===== src/rtl/trigger_pkg.sv =====
// rtl/trigger_pkg.sv - shared state encoding and counter widths for the trigger qualifier
package trigger_pkg;

  typedef enum logic [2:0] {
    S_WAIT_LOW = 3'd0,
    S_IDLE     = 3'd1,
    S_QUAL     = 3'd2,
    S_ACTIVE   = 3'd3,
    S_HOLDOFF  = 3'd4
  } state_t;

  localparam int REJ_BITS = 16;

endpackage


===== src/rtl/sat_counter.sv =====
// rtl/sat_counter.sv - saturating up-counter with synchronous clear
// clear and inc together load 1, i.e. the clear is applied before the increment.
module sat_counter #(
  parameter int WIDTH = 16
) (
  input  logic             clk,
  input  logic             reset_n,
  input  logic             clear,
  input  logic             inc,
  output logic [WIDTH-1:0] count
);

  logic [WIDTH-1:0] base;

  assign base = clear ? '0 : count;

  always_ff @(posedge clk) begin
    if (!reset_n) begin
      count <= '0;
    end else if (clear || inc) begin
      count <= (inc && (base != '1)) ? base + WIDTH'(1) : base;
    end
  end

endmodule


===== src/rtl/trigger_pulse_qualifier.sv =====
// rtl/trigger_pulse_qualifier.sv - qualifies trigger high runs into single-cycle events
// Measures accepted run widths and refuses edges during a holdoff window after each event.
module trigger_pulse_qualifier
  import trigger_pkg::*;
#(
  parameter int MIN_WIDTH  = 2,
  parameter int HOLDOFF    = 4,
  parameter int WIDTH_BITS = 16
) (
  input  logic                  clk,
  input  logic                  reset_n,
  input  logic                  in,
  output logic                  pulse_out,
  output logic [WIDTH_BITS-1:0] width,
  output logic                  width_valid,
  output logic [REJ_BITS-1:0]   rejected_cnt,
  output logic                  busy
);

  localparam int HB = (HOLDOFF > 1) ? $clog2(HOLDOFF) : 1;
  localparam logic [HB-1:0] HOLD_LAST = HB'((HOLDOFF > 0) ? HOLDOFF - 1 : 0);
  localparam logic [WIDTH_BITS:0] MIN_EXT = (WIDTH_BITS + 1)'(MIN_WIDTH);

  state_t              state;
  logic                in_d;
  logic [HB-1:0]       hold_cnt;
  logic [WIDTH_BITS-1:0] cnt;
  logic                cnt_clear;
  logic                cnt_inc;
  logic                rej_inc;
  logic                rise;
  logic                qual_hit;

  assign rise     = in && !in_d;
  assign qual_hit = (({1'b0, cnt} + (WIDTH_BITS + 1)'(1)) == MIN_EXT);
  assign busy     = (state != S_IDLE);

  always_comb begin
    cnt_clear = (state == S_IDLE);
    cnt_inc   = in && ((state == S_IDLE) || (state == S_QUAL) || (state == S_ACTIVE));
    // Short runs and edges landing inside holdoff are both tallied as refusals.
    rej_inc   = ((state == S_QUAL) && !in) || ((state == S_HOLDOFF) && rise);
  end

  sat_counter #(.WIDTH(WIDTH_BITS)) u_run_cnt (
    .clk     (clk),
    .reset_n (reset_n),
    .clear   (cnt_clear),
    .inc     (cnt_inc),
    .count   (cnt)
  );

  sat_counter #(.WIDTH(REJ_BITS)) u_rej_cnt (
    .clk     (clk),
    .reset_n (reset_n),
    .clear   (1'b0),
    .inc     (rej_inc),
    .count   (rejected_cnt)
  );

  always_ff @(posedge clk) begin
    if (!reset_n) begin
      state       <= S_WAIT_LOW;
      in_d        <= 1'b0;
      hold_cnt    <= '0;
      pulse_out   <= 1'b0;
      width       <= '0;
      width_valid <= 1'b0;
    end else begin
      in_d        <= in;
      pulse_out   <= 1'b0;
      width_valid <= 1'b0;
      case (state)
        S_WAIT_LOW: begin
          if (!in) state <= S_IDLE;
        end
        S_IDLE: begin
          if (in) begin
            if (MIN_WIDTH == 1) begin
              pulse_out <= 1'b1;
              state     <= S_ACTIVE;
            end else begin
              state <= S_QUAL;
            end
          end
        end
        S_QUAL: begin
          if (!in) begin
            state <= S_IDLE;
          end else if (qual_hit) begin
            pulse_out <= 1'b1;
            state     <= S_ACTIVE;
          end
        end
        S_ACTIVE: begin
          if (!in) begin
            width       <= cnt;
            width_valid <= 1'b1;
            hold_cnt    <= '0;
            state       <= (HOLDOFF > 0) ? S_HOLDOFF : S_IDLE;
          end
        end
        S_HOLDOFF: begin
          // A line still high here already had its edge counted; wait for it to drop.
          if (hold_cnt == HOLD_LAST) begin
            state <= in ? S_WAIT_LOW : S_IDLE;
          end else begin
            hold_cnt <= hold_cnt + HB'(1);
          end
        end
        default: state <= S_WAIT_LOW;
      endcase
    end
  end

endmodule


===== config.mk =====
export PLATFORM = ihp-sg13g2
export DESIGN_NAME = trigger_pulse_qualifier
export DESIGN_NICKNAME = d
export VERILOG_FILES = /design/src/rtl/trigger_pkg.sv /design/src/rtl/sat_counter.sv /design/src/rtl/trigger_pulse_qualifier.sv
export SDC_FILE = /design/constraint.sdc
export NUM_CORES = 1
export LEC_CHECK = 0
export BUFFER_PORTS_ARGS = -buffer_cell sg13g2_buf_2
export CORE_MARGIN = 35
export CORE_UTILIZATION = 25
export DETAILED_ROUTE_END_ITERATION = 10
export GPL_TIMING_DRIVEN = 1
export MAX_ROUTING_LAYER = Metal4
export SLEW_MARGIN = 20
export SYNTH_ARGS = -nofsm -noshare
export SYNTH_HDL_FRONTEND = slang
export SYNTH_HIERARCHICAL = 1
export SYNTH_SLANG_ARGS = --single-unit

===== constraint.sdc =====
create_clock -name clk -period 3.17 [get_ports clk]
set_input_delay 0.7925 -clock clk [delete_from_list [all_inputs] [get_ports clk]]
set_output_delay 0.7925 -clock clk [all_outputs]
set_load 0.02 [all_outputs]

==> results of run 1 <==
## power breakdown
group | total [mW] | switching, mW | internal (mW)
Clock | 0.372 | 0.162 | 0.209
Sequential | 0.964 | 0.00318 | 0.961
Combinational | 0.0515 | 0.0368 | 0.0146
Total | 1.39 | 0.202 | 1.18
## worst paths after layout
check	endpoint	cells past startpoint	slack [ns]
max	u_run_cnt/count[11]	7	1.00
min	u_rej_cnt/count[3]	1	0.30
max reg2reg	u_rej_cnt/count[11]	8	1.37
min reg2reg	u_rej_cnt/count[3]	1	0.30
## cell usage after synthesis
cell	n	share of area
dfrbpq_1	56	0.49
nor2_1	26	0.034
a21oi_1	24	0.039
inv_1	22	0.021
nor3_1	22	0.035
o21ai_1	21	0.034
nand2_1	18	0.023
nand3_1	18	0.029
and2_1	14	0.023
nor4_1	12	0.023
mux2_1	11	0.035
nand2b_1	11	0.018
a21oi_2	9	0.023
nand2_2	9	0.017
nand4_1	9	0.017
a221oi_1	8	0.021
nor2b_1	8	0.013
buf_1	6	0.0077
nor2_2	5	0.0097
nor3_2	4	0.012
nor4_2	4	0.015
or2_1	4	0.0064
buf_8	3	0.013
nand2b_2	3	0.0077
nand3b_1	3	0.0068
tiehi	3	0.0039
a21o_1	2	0.0045
and4_1	2	0.0052
or3_1	2	0.0045
or4_1	2	0.0052
buf_4	1	0.0026
tielo	1	0.0013
xor2_1	1	0.0026
## cell type report
class / instances / area, sq um
clock buffers: 9 / 212
fillers: 1469 / 15000
tie cells: 58 / 421
inverters: 22 / 120
flip-flops and latches: 56 / 2740
repair buffers: 47 / 408
multi-input cells: 252 / 2610
## flip-flops by register name, summed over array words and instances (netlist names)
| register | flops |
|---|---|
| width_valid | 1 |
| u_run_cnt/count | 16 |
| state | 3 |
| pulse_out | 1 |
| hold_cnt | 2 |
| u_rej_cnt/count | 16 |
| width | 16 |
| in_d | 1 |
## cells by family (layout without fill, tap and decap cells)
kind of cell | count (synthesis) | in the layout | synth area share
DFF | 56 | 56 | 0.487
buffers and inverters | 32 | 78 | 0.0441
and+or+nand+nor | 176 | 176 | 0.305
xor gates and xnor gates | 1 | 1 | 0.00258
muxes | 11 | 11 | 0.0354
AOI/OAI and AO/OA | 64 | 64 | 0.121
other | 4 | 58 | 0.00515
## cells in the final DEF, fill, tap and decap left out, types with 10 or more instances in the layout
master	Yosys	routed
nor3_1	22	22
buf_2	0	37
buf_1	6	10
nor2_1	26	26
and2_1	14	14
inv_1	22	22
nand2b_1	11	11
o21ai_1	21	21
nand3_1	18	18
a21oi_1	24	24
nor4_1	12	12
mux2_1	11	11
dfrbpq_1	56	56
tiehi	3	56
nand2_1	18	18
## routing by layer
layer   up-vias  GRT usage  wire (microns)  share of wire
Metal2     1192     0.0745            6050           0.56
Metal4        0          0             125          0.011
Metal1     1403          -               -              -
Metal3       34     0.0472            4720           0.43
Metal5        -          -               0              0
## worst max-delay path: stages
cell,delay (ns)
buf_2,0.08
inv_1,0.07
nor3_1,0.30
nand3b_1,0.39
or2_1,0.21
nor4_1,0.19
mux2_1,0.20
==> results.toml, run 1 <==
[timing]
final-setup-viol-count = 0
fin_crit_ns = 2.17
hold_ws_ns = 0.301
max-slew-margin-rel = 0.863
fin_ws_ns = 1.00
hold_viol_final = 0
final-max-slew-violation-count = 0
period_share = 0.684
fin_tns_setup_ns = 0
worst_pin_slew_ns = 0.344
skew_ns = 0.00324
drv_fanout = 0
max_freq_mhz = 461
rsz0062_at_grt = "no"

[yosys]
syn_area_per_cell_sq_um = 16.4
netlist_instances = 344
synth-seq-cells = 56
synth.distinct_cells = 33
synth_area_sq_um = 5630
yosys_warnings = 5
yosysSeqAreaShare = 0.487

[layout]
final_util = 0.303
syn2layout_area_growth_pct = 15.7
fin_nets = 449
drive_above_1_share = 0.180
antenna_cells = 0
final_area_sq_um = 6520
stdcell_count = 444

[min_path]
min_path_type = "reg -> reg"
worstHoldStart = "u_rej_cnt/count[3]"

[global_route]
track_usage = 0.0411
grt_pass1_wl_microns = 16800
grt_antenna_before_repair = 0
grt_pass1_vias = 2600
grt-ovfl-total = 0
grt_max_degree = 11

[placement]
place_area_sq_um = 6300
dp_hpwl_microns = 8800
gp_congestion = 0.597
place_ws_ns = 0.846
placed_cells_incl_taps = 435
port_buffers = 37

[cts]
ctsResizeCount = 0
cts_sinks = 56
clk_latency_ns = 0.18
cts_buffers = 9
cts_setup_buffers = 0
cts_root_buf = "buf_8"
clk_pin_slew_ns = 0.03
cts-hold-fix-buffers = 0
cts_tree = "done"
clockBufferDepth = 2
htreeDepth = 3

[critical_path]
crit_type = "in -> reg"
cp-startpoint = "in"
required_ns = 3.23
critPathArrivalTime_ns = 2.23
r2r-start = "state[1]"
critPathMaxFanout = 7
startpoint_type = "primary input"
cp-end-kind = "register"

[drt]
via_per_inst = 5.92
drt_first_pass_iters = 4
drc = 0
wirelength_microns = 10900
avgRoutedWirePerCell_microns = 24.5
vias = 2629
antenna_left = 0
drtIter0Drc = 109

[power_and_ir_drop]
leakage_nw = 952
p_total_mw = 1.39
peakVddDrop_uv = 2190
p_per_area_nw_per_um2 = 213

[die]
design.die.area_sq_um = 48400
io_pins = 38
die-height_microns = 220
core_sq_um = 21500
initial_core_util = 0.262
chipWidth_microns = 220
std_cell_rows = 38
nWellTaps = 0

[status]
status = "finished, final reports clean"

[flow_run]
max_cap_viol_count = 0
(Power assumes the default switching activity.)
==> inputs of run 2 (changes only) <==
--- a/config.mk
+++ b/config.mk
@@ -5,6 +5,7 @@
 export SDC_FILE = /design/constraint.sdc
 export NUM_CORES = 1
 export LEC_CHECK = 0
+export ABC_AREA = 1
 export BUFFER_PORTS_ARGS = -buffer_cell sg13g2_buf_2
 export CORE_MARGIN = 35
 export CORE_UTILIZATION = 25
==> constraint.sdc (replaced) <==
create_clock -name clk -period 1.8 [get_ports clk]
set_input_delay 0.45 -clock clk [delete_from_list [all_inputs] [get_ports clk]]
set_output_delay 0.45 -clock clk [all_outputs]
set_load 0.02 [all_outputs]
==> results.toml, run 2 <==
[status]
status = "finished, final reports clean"

[power_and_ir_drop]
leakage_nw = 941
peakVddDrop_uv = 2460
p_per_area_nw_per_um2 = 390

[yosys]
synth.distinct_cells = 29
synthTopCellsByCount = "nand2_1 (80), dfrbpq_1 (56), inv_1 (55)"
synth-seq-cells = 56
syn_area_per_cell_sq_um = 13.9
netlist_instances = 398
synth_top_cell_by_area = "dfrbpq_1"
yosys_warnings = 5
synthFlopType = "dfrbpq_1"
synthDominantCellAreaShare = 0.495
synth_top_cells_by_area = "dfrbpq_1 (49%), nand2_1 (10%), nor2_1 (6.0%)"
yosysSeqAreaShare = 0.495
synth_area_sq_um = 5540
yosysMostFrequentCell = "nand2_1"

[cts]
cts-hold-fix-buffers = 0
cts_buffers = 9
cts_root_buf = "buf_8"
cts_sinks = 56
cts_setup_buffers = 0
htreeDepth = 3
cts_tree = "done"
ctsResizeCount = 0
clk_latency_ns = 0.18
clk_pin_slew_ns = 0.03
clockBufferDepth = 2

[placement]
placed_cells_incl_taps = 502
port_buffers = 37
gp_congestion = 0.592
place_ws_ns = 0.203
dp_hpwl_microns = 8410

[die]
design.die.area_sq_um = 47900
initial_core_util = 0.259
core_sq_um = 21400
die-height_microns = 219
io_pins = 38
nWellTaps = 0
std_cell_rows = 38
chipWidth_microns = 219

[global_route]
grt_max_degree = 16
grt_pass1_wl_microns = 16100
grt_antenna_before_repair = 0
grt-ovfl-total = 0
grt_pass1_vias = 2601
track_usage = 0.0398

[critical_path]
critPathArrivalTime_ns = 1.65
r2r-start = "state[2]"
cp_top_family = "simple AND/OR/NAND/NOR gates"
path_common_cell = "nand2_1"
crit_type = "reg -> reg"
crit_slowest_cell = "dfrbpq_1"
r2r_setup_slack_ns = 0.20
max_stage_delay_ns = 0.24
r2r-end = "u_run_cnt/count[14]"
critPathMaxFanout = 7
r2r_cells = 12
cp-end-kind = "register"
crit_chain = "nor2_2 -> nand2_1 -> inv_1 -> nor2_1 -> nand3_1 -> nor2_2 -> nand3_1 -> nand2_1 -> inv_1 -> nand2_1 -> nand2_1 -> a21oi_1"
crit_buf_inv = 2
startpoint_type = "register"
required_ns = 1.85

[timing]
period_share = 0.890
drv_fanout = 0
skew_ns = 0.00147
max_freq_mhz = 624
fin_crit_ns = 1.60
worst_pin_slew_ns = 0.283
fin_tns_setup_ns = 0
max-slew-margin-rel = 0.887
final-setup-viol-count = 0
final-max-slew-violation-count = 0
rsz0062_at_grt = "no"
hold_viol_final = 0
fin_ws_ns = 0.198
hold_ws_ns = 0.287

[layout]
nFillCells = 1471
multi_input_area_sq_um = 2290
top_regs = "u_rej_cnt/count x16, u_run_cnt/count x16, width x16"
drive_above_1_share = 0.121
final_cell_mix = "nand2_1 (80), dfrbpq_1 (56), tiehi (56), inv_1 (55), nor2_1 (46)"
layout_commonest_cell = "nand2_1"
register_area_sq_um = 2740
syn2layout_area_growth_pct = 17.6
stdcell_count = 511
antenna_cells = 0
fin_nets = 516

[min_path]
min_path_cells = 2
worstHoldStart = "width[7]"
min_to = "width[7]"
min_path_type = "reg -> reg"

[flow_run]
max_cap_viol_count = 0

[drt]
vias = 2673
drtIter0Drc = 131
drt_first_pass_iters = 6
avgRoutedWirePerCell_microns = 20.0
drc = 0
via_per_inst = 5.23
antenna_left = 0
wirelength_microns = 10200
-- run 2: worst max-delay path by stage --
| stage | from | endpoint | slack (ns) | cells past startpoint |
|---|---|---|---|---|
| 2_1_floorplan | state[2] | u_run_cnt/count[15] | 0.37 | 12 |
| 3_3_place_gp | in | u_run_cnt/count[7] | 0.21 | 8 |
| 3_5_place_dp | in | u_run_cnt/count[7] | 0.20 | 8 |
| 4_1_cts | state[2] | u_run_cnt/count[14] | 0.23 | 12 |
| 5_1_grt | state[2] | u_run_cnt/count[14] | 0.05 | 12 |
| 6_report | state[2] | u_run_cnt/count[14] | 0.20 | 12 |
-- run 2: power breakdown --
group	switching (mW)	internal, mW	total, mW
clock	0.283	0.368	0.651
sequential	0.0102	1.71	1.72
combinational	0.123	0.0498	0.172
total	0.415	2.13	2.55
-- run 2: worst min-delay path: stages (launching register included) --
cell	delay (ns)
dfrbpq_1	0.17
inv_1	0.03
a21oi_1	0.05
-- run 2: cells by family (layout without fill, tap and decap cells) --
family,count (synthesis),after routing,synth area share
AO/OA/AOI/OAI,61,61,0.101
XOR/XNOR,3,3,0.00785
buffers and inverters,69,123,0.0864
flip-flops,56,56,0.495
other,4,63,0.00524
AND/OR/NAND/NOR,205,205,0.305
-- run 2: per-stage QoR --
step	instance area, sq um	utilization	power [mW]
after global placement	6310	0.295	1.91
final	6520	0.305	2.55
after floorplan	5970	-	1.87
after CTS	6520	0.305	2.57
after global routing	6520	0.305	2.64
after detailed placement	6310	0.295	1.91
-- run 2: routing by layer --
metal / track usage / vias up / wire length (microns)
Metal5: - / - / 0
Metal4: 0 / 0 / 277
Metal3: 0.0420 / 62 / 4050
Metal2: 0.0769 / 1136 / 5870
Metal1: - / 1475 / -
-- run 2: cell type report --
class | instances | share of cell area
clock buffer | 9 | 0.0325
inverter | 59 | 0.0537
multi-input combinational | 269 | 0.352
sequential | 56 | 0.421
tie | 63 | 0.0701
timing repair buffer | 55 | 0.0715
==> inputs of run 3 (changes only) <==
--- a/config.mk
+++ b/config.mk
@@ -5,7 +5,6 @@
 export SDC_FILE = /design/constraint.sdc
 export NUM_CORES = 1
 export LEC_CHECK = 0
-export ABC_AREA = 1
 export BUFFER_PORTS_ARGS = -buffer_cell sg13g2_buf_2
 export CORE_MARGIN = 35
 export CORE_UTILIZATION = 25
==> results.toml, run 3 (same netlist as run 1, synthesis figures left out) <==
[critical_path]
r2r-start = "state[1]"
r2r_cells = 9
r2r-end = "u_rej_cnt/count[10]"
crit_type = "in -> reg"
cp-end-kind = "register"
cp-startpoint = "in"
startpoint_type = "primary input"
required_ns = 1.86
critPathMaxFanout = 6
r2r_setup_slack_ns = 0.32
critPathArrivalTime_ns = 1.59

[drt]
drtIter0Drc = 139
wl_metal2_microns = 6180
drc = 0
antenna_left = 0
dr_wl_metal3_microns = 4690
avgRoutedWirePerCell_microns = 24.8
metal4_wirelength_microns = 288
vias = 2682
wirelength_microns = 11200
drt_first_pass_iters = 4
via_per_inst = 5.96

[layout]
nFillCells = 1472
syn2layout_area_growth_pct = 16.6
fin_nets = 455
antenna_cells = 0
drive_above_1_share = 0.184
final_cell_mix = "dfrbpq_1 (56), tiehi (56), buf_2 (40), nor2_1 (26), a21oi_1 (24)"
stdcell_count = 450
top_regs = "u_rej_cnt/count x16, u_run_cnt/count x16, width x16"

[die]
nWellTaps = 0
core_sq_um = 21500
die-height_microns = 220
initial_core_util = 0.262
std_cell_rows = 38
io_pins = 38
design.die.area_sq_um = 48400
chipWidth_microns = 220

[timing]
rsz0062_at_grt = "no"
period_share = 0.851
fin_crit_ns = 1.53
drv_fanout = 0
hold_viol_final = 0
final-max-slew-violation-count = 0
hold_ws_ns = 0.304
worst_pin_slew_ns = 0.347
final-setup-viol-count = 0
max_freq_mhz = 653
max-slew-margin-rel = 0.862
fin_tns_setup_ns = 0
skew_ns = 0.00286

[power_and_ir_drop]
peakVddDrop_uv = 2420
clock_power_share = 0.268
switching_share = 0.146
p_switching_mw = 0.358
power_frac_comb = 0.038
p_int_mw = 2.09
leakage_nw = 947
power_frac_seq = 0.694
p_per_area_nw_per_um2 = 373

[global_route]
grt_antenna_before_repair = 0
grt_pass1_vias = 2657
grt_max_degree = 11
grt-ovfl-total = 0
track_usage = 0.0429
grt_pass1_wl_microns = 17600

[cts]
clockBufferDepth = 2
htreeDepth = 3
clk_pin_slew_ns = 0.03
cts_buffers = 9
cts_sinks = 56
clk_latency_ns = 0.18
cts_root_buf = "buf_8"
ctsResizeCount = 0
cts_setup_buffers = 0
cts-hold-fix-buffers = 0
cts_tree = "done"

[placement]
dp_hpwl_microns = 8890
port_buffers = 37
gp_congestion = 0.594
placed_cells_incl_taps = 441

[status]
status = "finished, final reports clean"

[min_path]
worstHoldStart = "u_rej_cnt/count[3]"
min_path_cells = 1
min_path_type = "reg -> reg"
min_to = "u_rej_cnt/count[3]"

[flow_run]
max_cap_viol_count = 0
## run 3: changes by cell type in the layout (fill, tap and decap cells not counted), moves of 11 or more
cell     delta
nor2_1     -20
nor4_1     +12
nand2_1    -62
mux2_1     +11
and2_1     +13
inv_1      -33
## run 3: critical path, stage by stage
cell	delay [ns]
buf_2	0.09
inv_1	0.07
nor3_1	0.18
nand3b_1	0.18
buf_1	0.14
nor2_2	0.13
nand4_1	0.19
mux2_1	0.17
## run 3: power groups by stage
stage          registers, mW  clock network, mW  logic [mW]
5_1_grt                 1.70              0.720       0.105
6_report                1.70              0.655      0.0929
3_5_place_dp            1.71                  0      0.0911
3_3_place_gp            1.71                  0      0.0892
4_1_cts                 1.70              0.683      0.0912
2_1_floorplan           1.71                  0      0.0714
## run 3: cell type report
class	count	area, sq um	share of cell area
tie cells	58	421	0.0641
repair buffers	53	457	0.0697
inverters	22	120	0.0182
flip-flops and latches	56	2740	0.418
clock buffers	9	212	0.0323
multi-input cells	252	2610	0.398
## run 3: metal layers
| metal | GRT usage | share of wire |
|---|---|---|
| Metal5 | - | 0 |
| Metal4 | 0.0000889 | 0.026 |
| Metal3 | 0.0473 | 0.42 |
| Metal2 | 0.0800 | 0.55 |
## run 3: worst max-delay path by stage
| stage | end |
|---|---|
| after global routing | u_rej_cnt/count[10] |
| after CTS | u_rej_cnt/count[13] |
| after global placement | u_rej_cnt/count[8] |
| final | u_run_cnt/count[13] |
| after detailed placement | u_rej_cnt/count[9] |
| after floorplan | u_rej_cnt/count[12] |
## run 3: stage by stage
stage / utilization / setup WS, ns / instance area (sq um) / power [mW]
global placement: 0.295 / 0.143 / 6350 / 1.80
CTS: 0.305 / 0.282 / 6560 / 2.47
detailed placement: 0.295 / 0.0864 / 6350 / 1.81
finish: 0.305 / 0.268 / 6560 / 2.45
global route: 0.305 / 0.134 / 6560 / 2.52
floorplan: - / 0.204 / 6020 / 1.78
